**config.mk**
```make
export PLATFORM = ihp-sg13g2
export DESIGN_NAME = gray_updown_counter
export DESIGN_NICKNAME = d
export VERILOG_FILES = /design/src/rtl/gray_updown_counter.sv
export SDC_FILE = /design/constraint.sdc
export NUM_CORES = 1
export LEC_CHECK = 0
export ABC_AREA = 1
export CORE_MARGIN = 20
export CORE_UTILIZATION = 35
export CTS_BUF_LIST = sg13g2_buf_2 sg13g2_buf_4 sg13g2_buf_8
export DETAILED_ROUTE_END_ITERATION = 8
export DONT_BUFFER_PORTS = 1
export SYNTH_ARGS = -nofsm -noshare
export SYNTH_HDL_FRONTEND = slang
export SYNTH_SLANG_ARGS = --single-unit
```
**constraint.sdc**
```tcl
create_clock -name clk -period 2.5 [get_ports clk]
set_input_delay 0.125 -clock clk [delete_from_list [all_inputs] [get_ports clk]]
set_output_delay 0.125 -clock clk [all_outputs]
set_load 0.005 [all_outputs]
```
**src/rtl/gray_updown_counter.sv**
```systemverilog
// Up/down binary counter with a registered Gray-code mirror, zero and
// wrap flags, and a sticky checker that flags any count step whose Gray
// output changes by other than exactly one bit.
module gray_updown_counter #(
   parameter int WIDTH = 17
) (
   input  logic             clk,
   input  logic             rst,
   input  logic             en,
   input  logic             dir,
   input  logic             load,
   input  logic [WIDTH-1:0] load_val,
   output logic [WIDTH-1:0] bin_o,
   output logic [WIDTH-1:0] gray_o,
   output logic             zero,
   output logic             wrap,
   output logic             chk_err
);

   localparam logic [WIDTH-1:0] ONE      = {{(WIDTH-1){1'b0}}, 1'b1};
   localparam logic [WIDTH-1:0] ALL_ONES = {WIDTH{1'b1}};

   logic [WIDTH-1:0] bin_step;
   logic [WIDTH-1:0] gray_step;
   logic [WIDTH-1:0] bin_nxt;
   logic [WIDTH-1:0] gray_diff;
   logic             step;
   logic             wrap_step;
   logic             step_ok;

   // Next binary value and the one-bit-change test on the stepped Gray code.
   // Gray is derived from the next binary value so both outputs update together.
   always_comb begin
      step      = en & ~load;
      bin_step  = dir ? (bin_o + ONE) : (bin_o - ONE);
      wrap_step = dir ? (bin_o == ALL_ONES) : (bin_o == '0);
      bin_nxt   = load ? load_val : (step ? bin_step : bin_o);
      gray_step = bin_step ^ (bin_step >> 1);
      gray_diff = gray_o ^ gray_step;
      step_ok   = (gray_diff != '0) && ((gray_diff & (gray_diff - ONE)) == '0);
   end

   // Output registers; chk_err is only updated on count steps and stays set until reset.
   always_ff @(posedge clk) begin
      if (rst) begin
         bin_o   <= '0;
         gray_o  <= '0;
         zero    <= 1'b1;
         wrap    <= 1'b0;
         chk_err <= 1'b0;
      end else begin
         bin_o  <= bin_nxt;
         gray_o <= bin_nxt ^ (bin_nxt >> 1);
         zero   <= (bin_nxt == '0);
         wrap   <= step & wrap_step;
         if (step && !step_ok) begin
            chk_err <= 1'b1;
         end
      end
   end

endmodule

```
== After elaboration in Yosys (flattened, before gate mapping) ==
Cells that the tools add are included.

* Word-level logic and storage cells: 27
* Input bits: 22
* Register bits: 37
* Output and inout port bits: 37

* Bitwise gates (word level): 7
* Add/subtract/negate cells: 3
* Reductions and logical operators: 7
* Equality and inequality tests: 1
* Mux-type cells: 4

{| class="wikitable"
|+ Operator list
! cell !! number
|-
| zero test 17 bit || 3
|-
| 2-to-1 mux 17 bit || 3
|-
| subtractor 17 x 1 -> 17 bit (second input constant) || 2
|-
| XOR 17 x 16 -> 17 bit || 2
|-
| adder 17 x 1 -> 17 bit (second input constant) || 1
|-
| bitwise AND 17 bit || 1
|-
| == test 17 bit (second input constant) || 1
|-
| nonzero test 17 bit || 1
|-
| XOR 17 bit || 1
|-
| bitwise AND 1 bit || 2
|-
| logical AND 1 bit || 2
|-
| zero test 1 bit || 1
|-
| 2-to-1 mux 1 bit || 1
|-
| inverter 1 bit || 1
|}

== Depth between registers and ports, before layout ==
Gate-level depths: netlist (run 1).

* Depth after elaboration: 10
* Gate-level depth with buffers: 24
* Mapped depth without buffers: 23

== Least setup slack after synthesis (run 1) ==
Ideal clock, no wire load.

* Path type: flip-flop to flip-flop
* From: register bin_o[1]
* To: register chk_err
* Setup slack: 0.626 ns
* Required time: 2.374 ns
* Period minus slack after synthesis: 1.874 ns
* Path buffers: 1
* Stages on the path, launching flop included: 20
* Data arrival time: 1.748 ns
* Path through: dfrbpq_1 -> buf_8 -> xnor2_1 -> nand3_1 -> nand2_2 -> nand2_2 -> nand3_1 -> nand3_1 -> nand2_2 -> xnor2_1 -> nand2_2 -> nor2_2 -> nand4_1 -> nor3_2 -> nor2_1 -> nor2_2 -> nor2b_2 -> nand2_2 -> nand2_2 -> a21oi_2

* Longest elaborated chain between the ends: 10

{| class="wikitable"
|+ Ends and longest elaborated chain
! what !! RTL line !! text
|-
| start: declaration || 13 || <nowiki>output logic [WIDTH-1:0] bin_o,</nowiki>
|-
| start signal: assignment || 52 || <nowiki>bin_o <= bin_nxt;</nowiki>
|-
| subtractor 17 x 1 -> 17 bit / adder 17 x 1 -> 17 bit (equally long branches) || 35 || <nowiki>bin_step = dir ? (bin_o + ONE) : (bin_o - ONE);</nowiki>
|-
| 2-to-1 mux 17 bit * || 35 ||
|-
| XOR 17 x 16 -> 17 bit * || 38 || <nowiki>gray_step = bin_step ^ (bin_step >> 1);</nowiki>
|-
| XOR 17 bit * || 39 || <nowiki>gray_diff = gray_o ^ gray_step;</nowiki>
|-
| subtractor 17 x 1 -> 17 bit || 40 || <nowiki>step_ok = (gray_diff != '0) && ((gray_diff & (gray_diff - ONE)) == '0);</nowiki>
|-
| bitwise AND 17 bit || 40 ||
|-
| zero test 17 bit || 40 ||
|-
| logical AND 1 bit * || 40 ||
|-
| zero test 1 bit * || 56 || <nowiki>if (step && !step_ok) begin</nowiki>
|-
| logical AND 1 bit * || 56 ||
|-
| end signal: assignment || 50 || <nowiki>chk_err <= 1'b0;</nowiki>
|-
| end signal: assignment || 57 || <nowiki>chk_err <= 1'b1;</nowiki>
|-
| end: declaration || 17 || <nowiki>output logic chk_err</nowiki>
|}

Mark *: on every way between the ends. The rest lies on a longest branch, timed or not.
A chain may end at the register's enable or synchronous reset.

== Worst setup path after layout (run 1) ==
Ends and elaborated chain as after synthesis.

==> results of run 1 <==
repair_timing:
item,in CTS,in global routing
hold buffers,1,0
setup endpoints to repair,0,0
endpoints found under the hold margin,21,0
layer usage:
layer	global-route usage [%]	up-vias
Metal5	0	-
Metal4	0.1441	0
Metal3	9.137	92
Metal2	16.65	1430
Metal1	-	1647
cell families after synthesis:
kind of cell,after synthesis
xor gates and xnor gates,42
DFF,36
buffers and inverters,78
and+or+nand+nor,274
other,1
AOI/OAI and AO/OA,60
registers in the layout, summed over array words and instances (netlist names):
signal / flops
bin_o: 17
chk_err: 1
gray_o: 16
wrap: 1
zero: 1
area by class of cell:
| class | instances | area, um^2 | area share [%] |
|---|---|---|---|
| Clock buffer | 9 | 130.6 | 2.137 |
| Inverter | 64 | 350.2 | 5.729 |
| Clock inverter | 4 | 21.77 | 0.3562 |
| Multi-Input combinational cell | 376 | 3525 | 57.67 |
| Timing Repair Buffer | 7 | 59.88 | 0.9795 |
| Tie cell | 36 | 261.3 | 4.274 |
| Sequential cell | 36 | 1764 | 28.85 |
power breakdown:
group,internal [mW],switching (mW),total [mW]
Combinational,0.199,0.335,0.535
Sequential,0.840,0.0485,0.889
Clock,0.137,0.139,0.277
worst min path at each step:
stage,from,to,slack (ps)
final,load,bin_o[0]$_SDFF_PP0_,110
after global routing,rst,zero$_SDFF_PP1_,120
after CTS,load,bin_o[0]$_SDFF_PP0_,110
after detailed placement,rst,bin_o[0]$_SDFF_PP0_,190
after global placement,rst,bin_o[0]$_SDFF_PP0_,190
after floorplan,rst,bin_o[1]$_SDFF_PP0_,190
worst reg2reg max path, delay by kind of cell (launching register included):
family	cells	stage delay, ps
xor+xnor	4	710
compound gates	1	60
flops	1	280
buf+inv	1	100
simple gates	12	970
synthesized netlist by cell type, types with 9 or more instances:
| cell | number | area share, % |
|---|---|---|
| a21oi_1 | 28 | 4.4 |
| nand3_1 | 35 | 5.4 |
| nand2_1 | 96 | 12 |
| xnor2_1 | 36 | 9.0 |
| nand4_1 | 10 | 1.9 |
| o21ai_1 | 11 | 1.7 |
| nand2_2 | 23 | 4.3 |
| a22oi_1 | 11 | 2.0 |
| nor2_1 | 61 | 7.6 |
| inv_1 | 63 | 5.9 |
| nand2b_1 | 10 | 1.6 |
| nor3_1 | 11 | 1.7 |
| dfrbpq_1 | 36 | 30 |
| buf_1 | 9 | 1.1 |
cells in the final DEF (no fill, tap or decap), drive strengths merged, types with 4 or more instances in the layout:
cell    Yosys  final
nand2     119    119
nor4        5      5
xnor2      36     36
and2        7      7
dfrbpq     36     36
nor2       65     65
tiehi       1     36
a21o        5      5
buf        14     15
inv        64     68
nand3      35     35
nor3       13     13
a22oi      11     11
nand2b     10     10
a221oi      4      4
o21ai      11     11
nor2b       8      8
xor2        6      6
nand4      10     10
a21oi      29     29
metrics by stage:
| step | util [%] | worst slack [ps] | instance area [um^2] |
|---|---|---|---|
| detailed placement | 36.86 | 280.7 | 5915 |
| global route | 38.09 | 12.54 | 6113 |
| finish | 38.09 | 271.4 | 6113 |
| CTS | 37.91 | 247.9 | 6084 |
| floorplan | - | 625.8 | 6091 |
| global placement | 36.86 | 364.5 | 5915 |
==> reports/summary.log, run 1 <==
[clock_network] clk buf depth 2
[sta] final worst path period need 2229 ps
[grt] maximum number of pins on one net before global-route repair 32
[yosys] cell area after technology mapping 5837 um^2
[setup_path] signal arrival time at the worst endpoint 2330 ps
[setup_path] Max Fanout on Critical Path 7
[setup_path] kind of capture point of the worst setup path flip-flop
[placement] I/O Buffers 0
[detailed_routing] first-iteration detailed-routing DRC count 244
[setup_path] Setup crit start bin_o[1]$_SDFF_PP0_
[clock_network] Clk Latency, worst-skew pair 230 ps
[placement] Post-Place Cells 514
[placement] DP HPWL 10,990 um
[floorplan] Die ar. 28,610 um^2
[setup_path] category of the critical setup timing path flip-flop to flip-flop
[sta] final worst hold slack 113.2 ps
[setup_path] cell with the most instances on the worst path nand2_2
[yosys] compound-gate portion of the synthesized area 10.44%
[setup_path] critical path depth in cells 18
[yosys] portion of netlist area occupied by mux cells 0%
[setup_path] critical path data required time 2600 ps
[yosys] cell count after synthesis 491
[layout] Filler cells 1,065
[layout] fraction of final layout cells with drive strength greater than 1 7.895%
[sta] setup TNS after final layout 0 ps
[grt] vias in the first global route 3,026
[clock_network] CTS HTree Levels 3
[sta] final worst-path cycle share 89.14%
[setup_path] register-to-register setup slack 270 ps
[grt] All-Layer GR Usage 6.250%
[setup_path] worst path cell trace xnor2_1 > nand3_1 > nand2_2 > nand2_2 > nand2_2 > nand2_1 > nand2_2 > xnor2_1 > xnor2_1 > xor2_1 > inv_1 > nor3_2 > nand3_1 > nand2_1 > nand2_2 > nand2_2 > nand2_2 > a21oi_2
[floorplan] Core Box Area 16,050 um^2
[yosys] sequential element share of the synthesized area 30.22%
[setup_path] capturing point of the worst reg2reg path chk_err$_SDFFE_PP0P_
[setup_path] sort of element at the start of the critical path flip-flop
[sta] count of final max-slew check failures 0
[sta] count of final setup violators 0
[detailed_routing] remaining design rule violation count 0
[pwr] power density over cell area 278.1 nW/um^2
[sta] number of hold violations in the final report 0
[outcome] run status finished, final reports clean
[floorplan] die span in x 169.1 um
[clock_network] cts bufs inserted 9
[yosys] synthesized-area fraction occupied by and/or/nand/nor cells 39.51%
[grt] initial antenna violation count 0
[floorplan] number of top-level design ports 59
[detailed_routing] Via-to-Cell Ratio 5.957
[detailed_routing] sum of routed wire length over all layers 13,140 um
[detailed_routing] Metal4 WL 750 um
[setup_path] stage delay of the slowest cell on the critical path 280 ps
[setup_path] critical path buffer and inverter count 1
[yosys] synth warn 1
[setup_path] launch point of the worst reg-to-reg path bin_o[1]$_SDFF_PP0_
[setup_path] worst setup path end chk_err$_SDFFE_PP0P_
[sta] slew margin rel. 87.86%
[setup_path] Critical-path top delay cell dfrbpq_1
[pwr] Max IR drop VDD 5.043 mV
[yosys] prevailing post-synth register cell dfrbpq_1
[layout] number of cells in the finished layout apart from fillers 532
[flow_run] total of max-cap violations 0
[detailed_routing] Antenna Violating Nets Remaining 0
[setup_path] largest delay contributor family on the critical path simple AND/OR/NAND/NOR gates
[clock_network] total clock sinks 36
[detailed_routing] top sig layer Metal4
[yosys] Avg Synthesized Cell Area 11.89 um^2
[yosys] XOR/XNOR share of the synthesized area 10.45%
[layout] area growth from synthesis to layout 4.725%
[grt] first-pass GRT wire length 19,760 um
[clock_network] Root Buffer buf_4
[floorplan] Initial Utilization 36.37%
[placement] final weighted congestion in routability-driven placement 0.4878
[yosys] dominant combinational cell family by area after synthesis simple AND/OR/NAND/NOR gates
[min_path] number of stages on the worst hold path 4
[sta] unrepaired setup endpoints after global routing false
[sta] worst-margin pin slew 304.4 ps
[floorplan] tap cell instance count 0
[detailed_routing] Routed WL per cell 24.70 um
[detailed_routing] via count 3,169
[yosys] synthesized flop and latch total 36
[yosys] number of library cell types mapped by synthesis 31
[sta] max-fanout violation count 0
[sta] worst setup skew after layout 6.818 ps
[sta] FMAX 448.7 MHz
[clock_network] post-CTS repair timing setup buffer count 0
[grt] total global routing overflow 0
[detailed_routing] TritonRoute pass-1 iters 4
[clock_network] clock-pin slew on the worst setup and hold paths 40 ps
[setup_path] depth of the most critical reg-to-reg path 18
[layout] final net count 552
[detailed_routing] Metal2 wire length 7105 um
[pwr] Leak 635.2 nW
[min_path] Hold Path Class primary input to flip-flop
[floorplan] number of rows in the core area 33
[detailed_routing] total Metal3 wirelength after detailed routing 5286 um
[clock_network] CTS tree done
[clock_network] post-CTS sizing 0
[layout] antenna diode instance count 0
[pwr] power after layout 1.700 mW
[floorplan] die span in y 169.1 um
Note: power is estimated with default switching activity, not from simulation.
==> run 2, diff against run 1 <==
--- a/config.mk
+++ b/config.mk
@@ -6,11 +6,14 @@
 export NUM_CORES = 1
 export LEC_CHECK = 0
 export ABC_AREA = 1
+export CELL_PAD_IN_SITES_DETAIL_PLACEMENT = 0
+export CELL_PAD_IN_SITES_GLOBAL_PLACEMENT = 1
 export CORE_MARGIN = 20
 export CORE_UTILIZATION = 35
 export CTS_BUF_LIST = sg13g2_buf_2 sg13g2_buf_4 sg13g2_buf_8
 export DETAILED_ROUTE_END_ITERATION = 8
 export DONT_BUFFER_PORTS = 1
+export PLACE_DENSITY_LB_ADDON = 0.1
 export SYNTH_ARGS = -nofsm -noshare
 export SYNTH_HDL_FRONTEND = slang
 export SYNTH_SLANG_ARGS = --single-unit
==> run 2 against run 1 <==
Against the previous run:
- hold slack worse by 10 ps
- global-route usage up 0.70 points
- sequential share of layout area down 0.22 points
- register-to-register slack better by 20 ps
- non-clock buffer count up 7
- flip-flop and latch count unchanged
- worst setup slack better by 19 ps
- final cell count up 1.3%
- via count down 2.0%
- wire length up 10%
==> reports/summary.log, run 2 (synthesized netlist as in run 1, its figures left out) <==
[sta] setup TNS after final layout 0 ps
[detailed_routing] sum of routed wire length over all layers 14,450 um
[floorplan] Initial Utilization 36.37%
[clock_network] CTS tree done
[grt] first-pass GRT wire length 21,720 um
[grt] total global routing overflow 0
[placement] Post-Place Cells 516
[detailed_routing] Antenna Violating Nets Remaining 0
[pwr] total net switching power 0.5543 mW
[sta] FMAX 452.6 MHz
[detailed_routing] first-iteration detailed-routing DRC count 134
[setup_path] kind of capture point of the worst setup path flip-flop
[pwr] sw frac 31.94%
[sta] max-fanout violation count 0
[clock_network] total clock sinks 36
[layout] most used cells in the layout excluding fill and tap cells nand2_1 (96), inv_1 (67), nor2_1 (61)
[pwr] total internal power 1.180 mW
[layout] antenna diode instance count 0
[floorplan] Core Box Area 16,050 um^2
[sta] slew margin rel. 86.30%
[min_path] Hold Path Class primary input to flip-flop
[placement] DP HPWL 11,830 um
[grt] initial antenna violation count 0
[pwr] part of the power in registers 51.2%
[pwr] power after layout 1.735 mW
[pwr] Leak 623.0 nW
[clock_network] CTS HTree Levels 3
[layout] final net count 559
[outcome] run status finished, final reports clean
[floorplan] number of top-level design ports 59
[sta] final worst path period need 2209 ps
[clock_network] cts bufs inserted 9
[clock_network] clk buf depth 2
[layout] area growth from synthesis to layout 5.626%
[setup_path] Max Fanout on Critical Path 7
[placement] I/O Buffers 0
[pwr] portion of total power attributed to combinational logic 31.9%
[setup_path] signal arrival time at the worst endpoint 2310 ps
[floorplan] tap cell instance count 0
[floorplan] die span in x 169.1 um
[detailed_routing] Routed WL per cell 26.81 um
[setup_path] Setup crit start bin_o[1]$_SDFF_PP0_
[floorplan] die span in y 169.1 um
[detailed_routing] remaining design rule violation count 0
[flow_run] total of max-cap violations 0
[clock_network] Clk Latency, worst-skew pair 230 ps
[clock_network] Root Buffer buf_4
[sta] count of final max-slew check failures 0
[detailed_routing] Via-to-Cell Ratio 5.764
[pwr] Max IR drop VDD 2.798 mV
[pwr] clock power share 16.9%
[min_path] hold path startpoint load
[detailed_routing] via count 3,107
[sta] final worst-path cycle share 88.38%
[grt] maximum number of pins on one net before global-route repair 32
[pwr] power density over cell area 281.4 nW/um^2
[layout] number of cells in the finished layout apart from fillers 539
[clock_network] clock-pin slew on the worst setup and hold paths 50 ps
[setup_path] critical path data required time 2600 ps
[floorplan] number of rows in the core area 33
[detailed_routing] TritonRoute pass-1 iters 4
[layout] Largest regs bin_o (17), gray_o (16)
[setup_path] launch point of the worst reg-to-reg path bin_o[1]$_SDFF_PP0_
[sta] worst setup margin 290.6 ps
[placement] final weighted congestion in routability-driven placement 0.5087
[placement] worst setup timing slack at the placement stage 266.5 ps
[sta] unrepaired setup endpoints after global routing false
[sta] number of hold violations in the final report 0
[setup_path] sort of element at the start of the critical path flip-flop
[layout] fraction of final layout cells with drive strength greater than 1 7.978%
[sta] count of final setup violators 0
[layout] Core Util, Final 38.42%
[sta] worst setup skew after layout 7.272 ps
[setup_path] category of the critical setup timing path flip-flop to flip-flop
[layout] register name with the most flops bin_o
[grt] All-Layer GR Usage 6.953%
[grt] vias in the first global route 3,232
[sta] worst-margin pin slew 343.4 ps
[floorplan] Die ar. 28,610 um^2
[layout] max FFs per register 17
[layout] most common library cell in the layout ignoring fill and taps nand2_1
## run 2: cell count changes in the layout (fill, tap and decap cells not counted), sizes merged
cell,before,now
buf,15,22
## run 2: layout make-up
type	instances	area, um^2
fill	1103	9881
clock inverter	4	21.77
inverter	64	350.2
timing repair buffer	14	110.7
sequential	36	1765
clock buffer	9	130.6
tie	36	261.3
multi-input combinational	376	3525
## run 2: path summary, 6_finish.rpt
path | cells after the start | slack (ps) | endpoint
worst max register to register | 20 | 290 | chk_err$_SDFFE_PP0P_
worst min register to register | 2 | 320 | chk_err$_SDFFE_PP0P_
worst max-delay path | 20 | 290 | chk_err$_SDFFE_PP0P_
worst min-delay path | 4 | 100 | bin_o[0]$_SDFF_PP0_
## run 2: repair_timing
action                     4_1_cts  5_1_grt
setup buffers                    0        5
hold buffers                     1        0
hold endpoints to repair        21        0
setup endpoints to repair        0        1
resized for setup                0        1
## run 2: power groups by stage
| stage | Clock (mW) | Combinational, mW | Sequential (mW) |
|---|---|---|---|
| 2_1_floorplan | 0 | 0.456 | 0.873 |
| 3_3_place_gp | 0 | 0.539 | 0.902 |
| 3_5_place_dp | 0 | 0.541 | 0.902 |
| 4_1_cts | 0.302 | 0.548 | 0.893 |
| 5_1_grt | 0.323 | 0.632 | 0.898 |
| 6_report | 0.294 | 0.553 | 0.888 |
## run 2: metrics by stage
step / hold slack [ps] / instance area, um^2
final: 102.9 / 6165
after floorplan: 187.6 / 6091
after global routing: 124.7 / 6165
after global placement: 196.7 / 5929
after detailed placement: 201.6 / 5929
after CTS: 102.6 / 6098
## run 2: metal layers
metal / track usage (%) / vias up / wire [um]
Metal2: 15.70 / 1410 / 7229
Metal3: 12.35 / 34 / 7120
Metal4: 0.1121 / 0 / 100
Metal1: - / 1663 / -
Metal5: 0 / - / 0
## run 2: critical path: stages (launching register included)
cell and delay, ps:
dfrbpq_2 250, xnor2_1 200, nand3_1 210, nand2_2 90, nand2_2 70, nand2_2 50, nand2_2 90, nand2_2 50
nand2b_1 100, nand2_2 50, xnor2_1 130, nand2_2 90, nor2_2 60, nand4_1 150, nor3_2 140, nor2_1 70
nor2_2 50, nor2b_2 110, nand2_2 50, nand2_2 40, a21oi_2 50
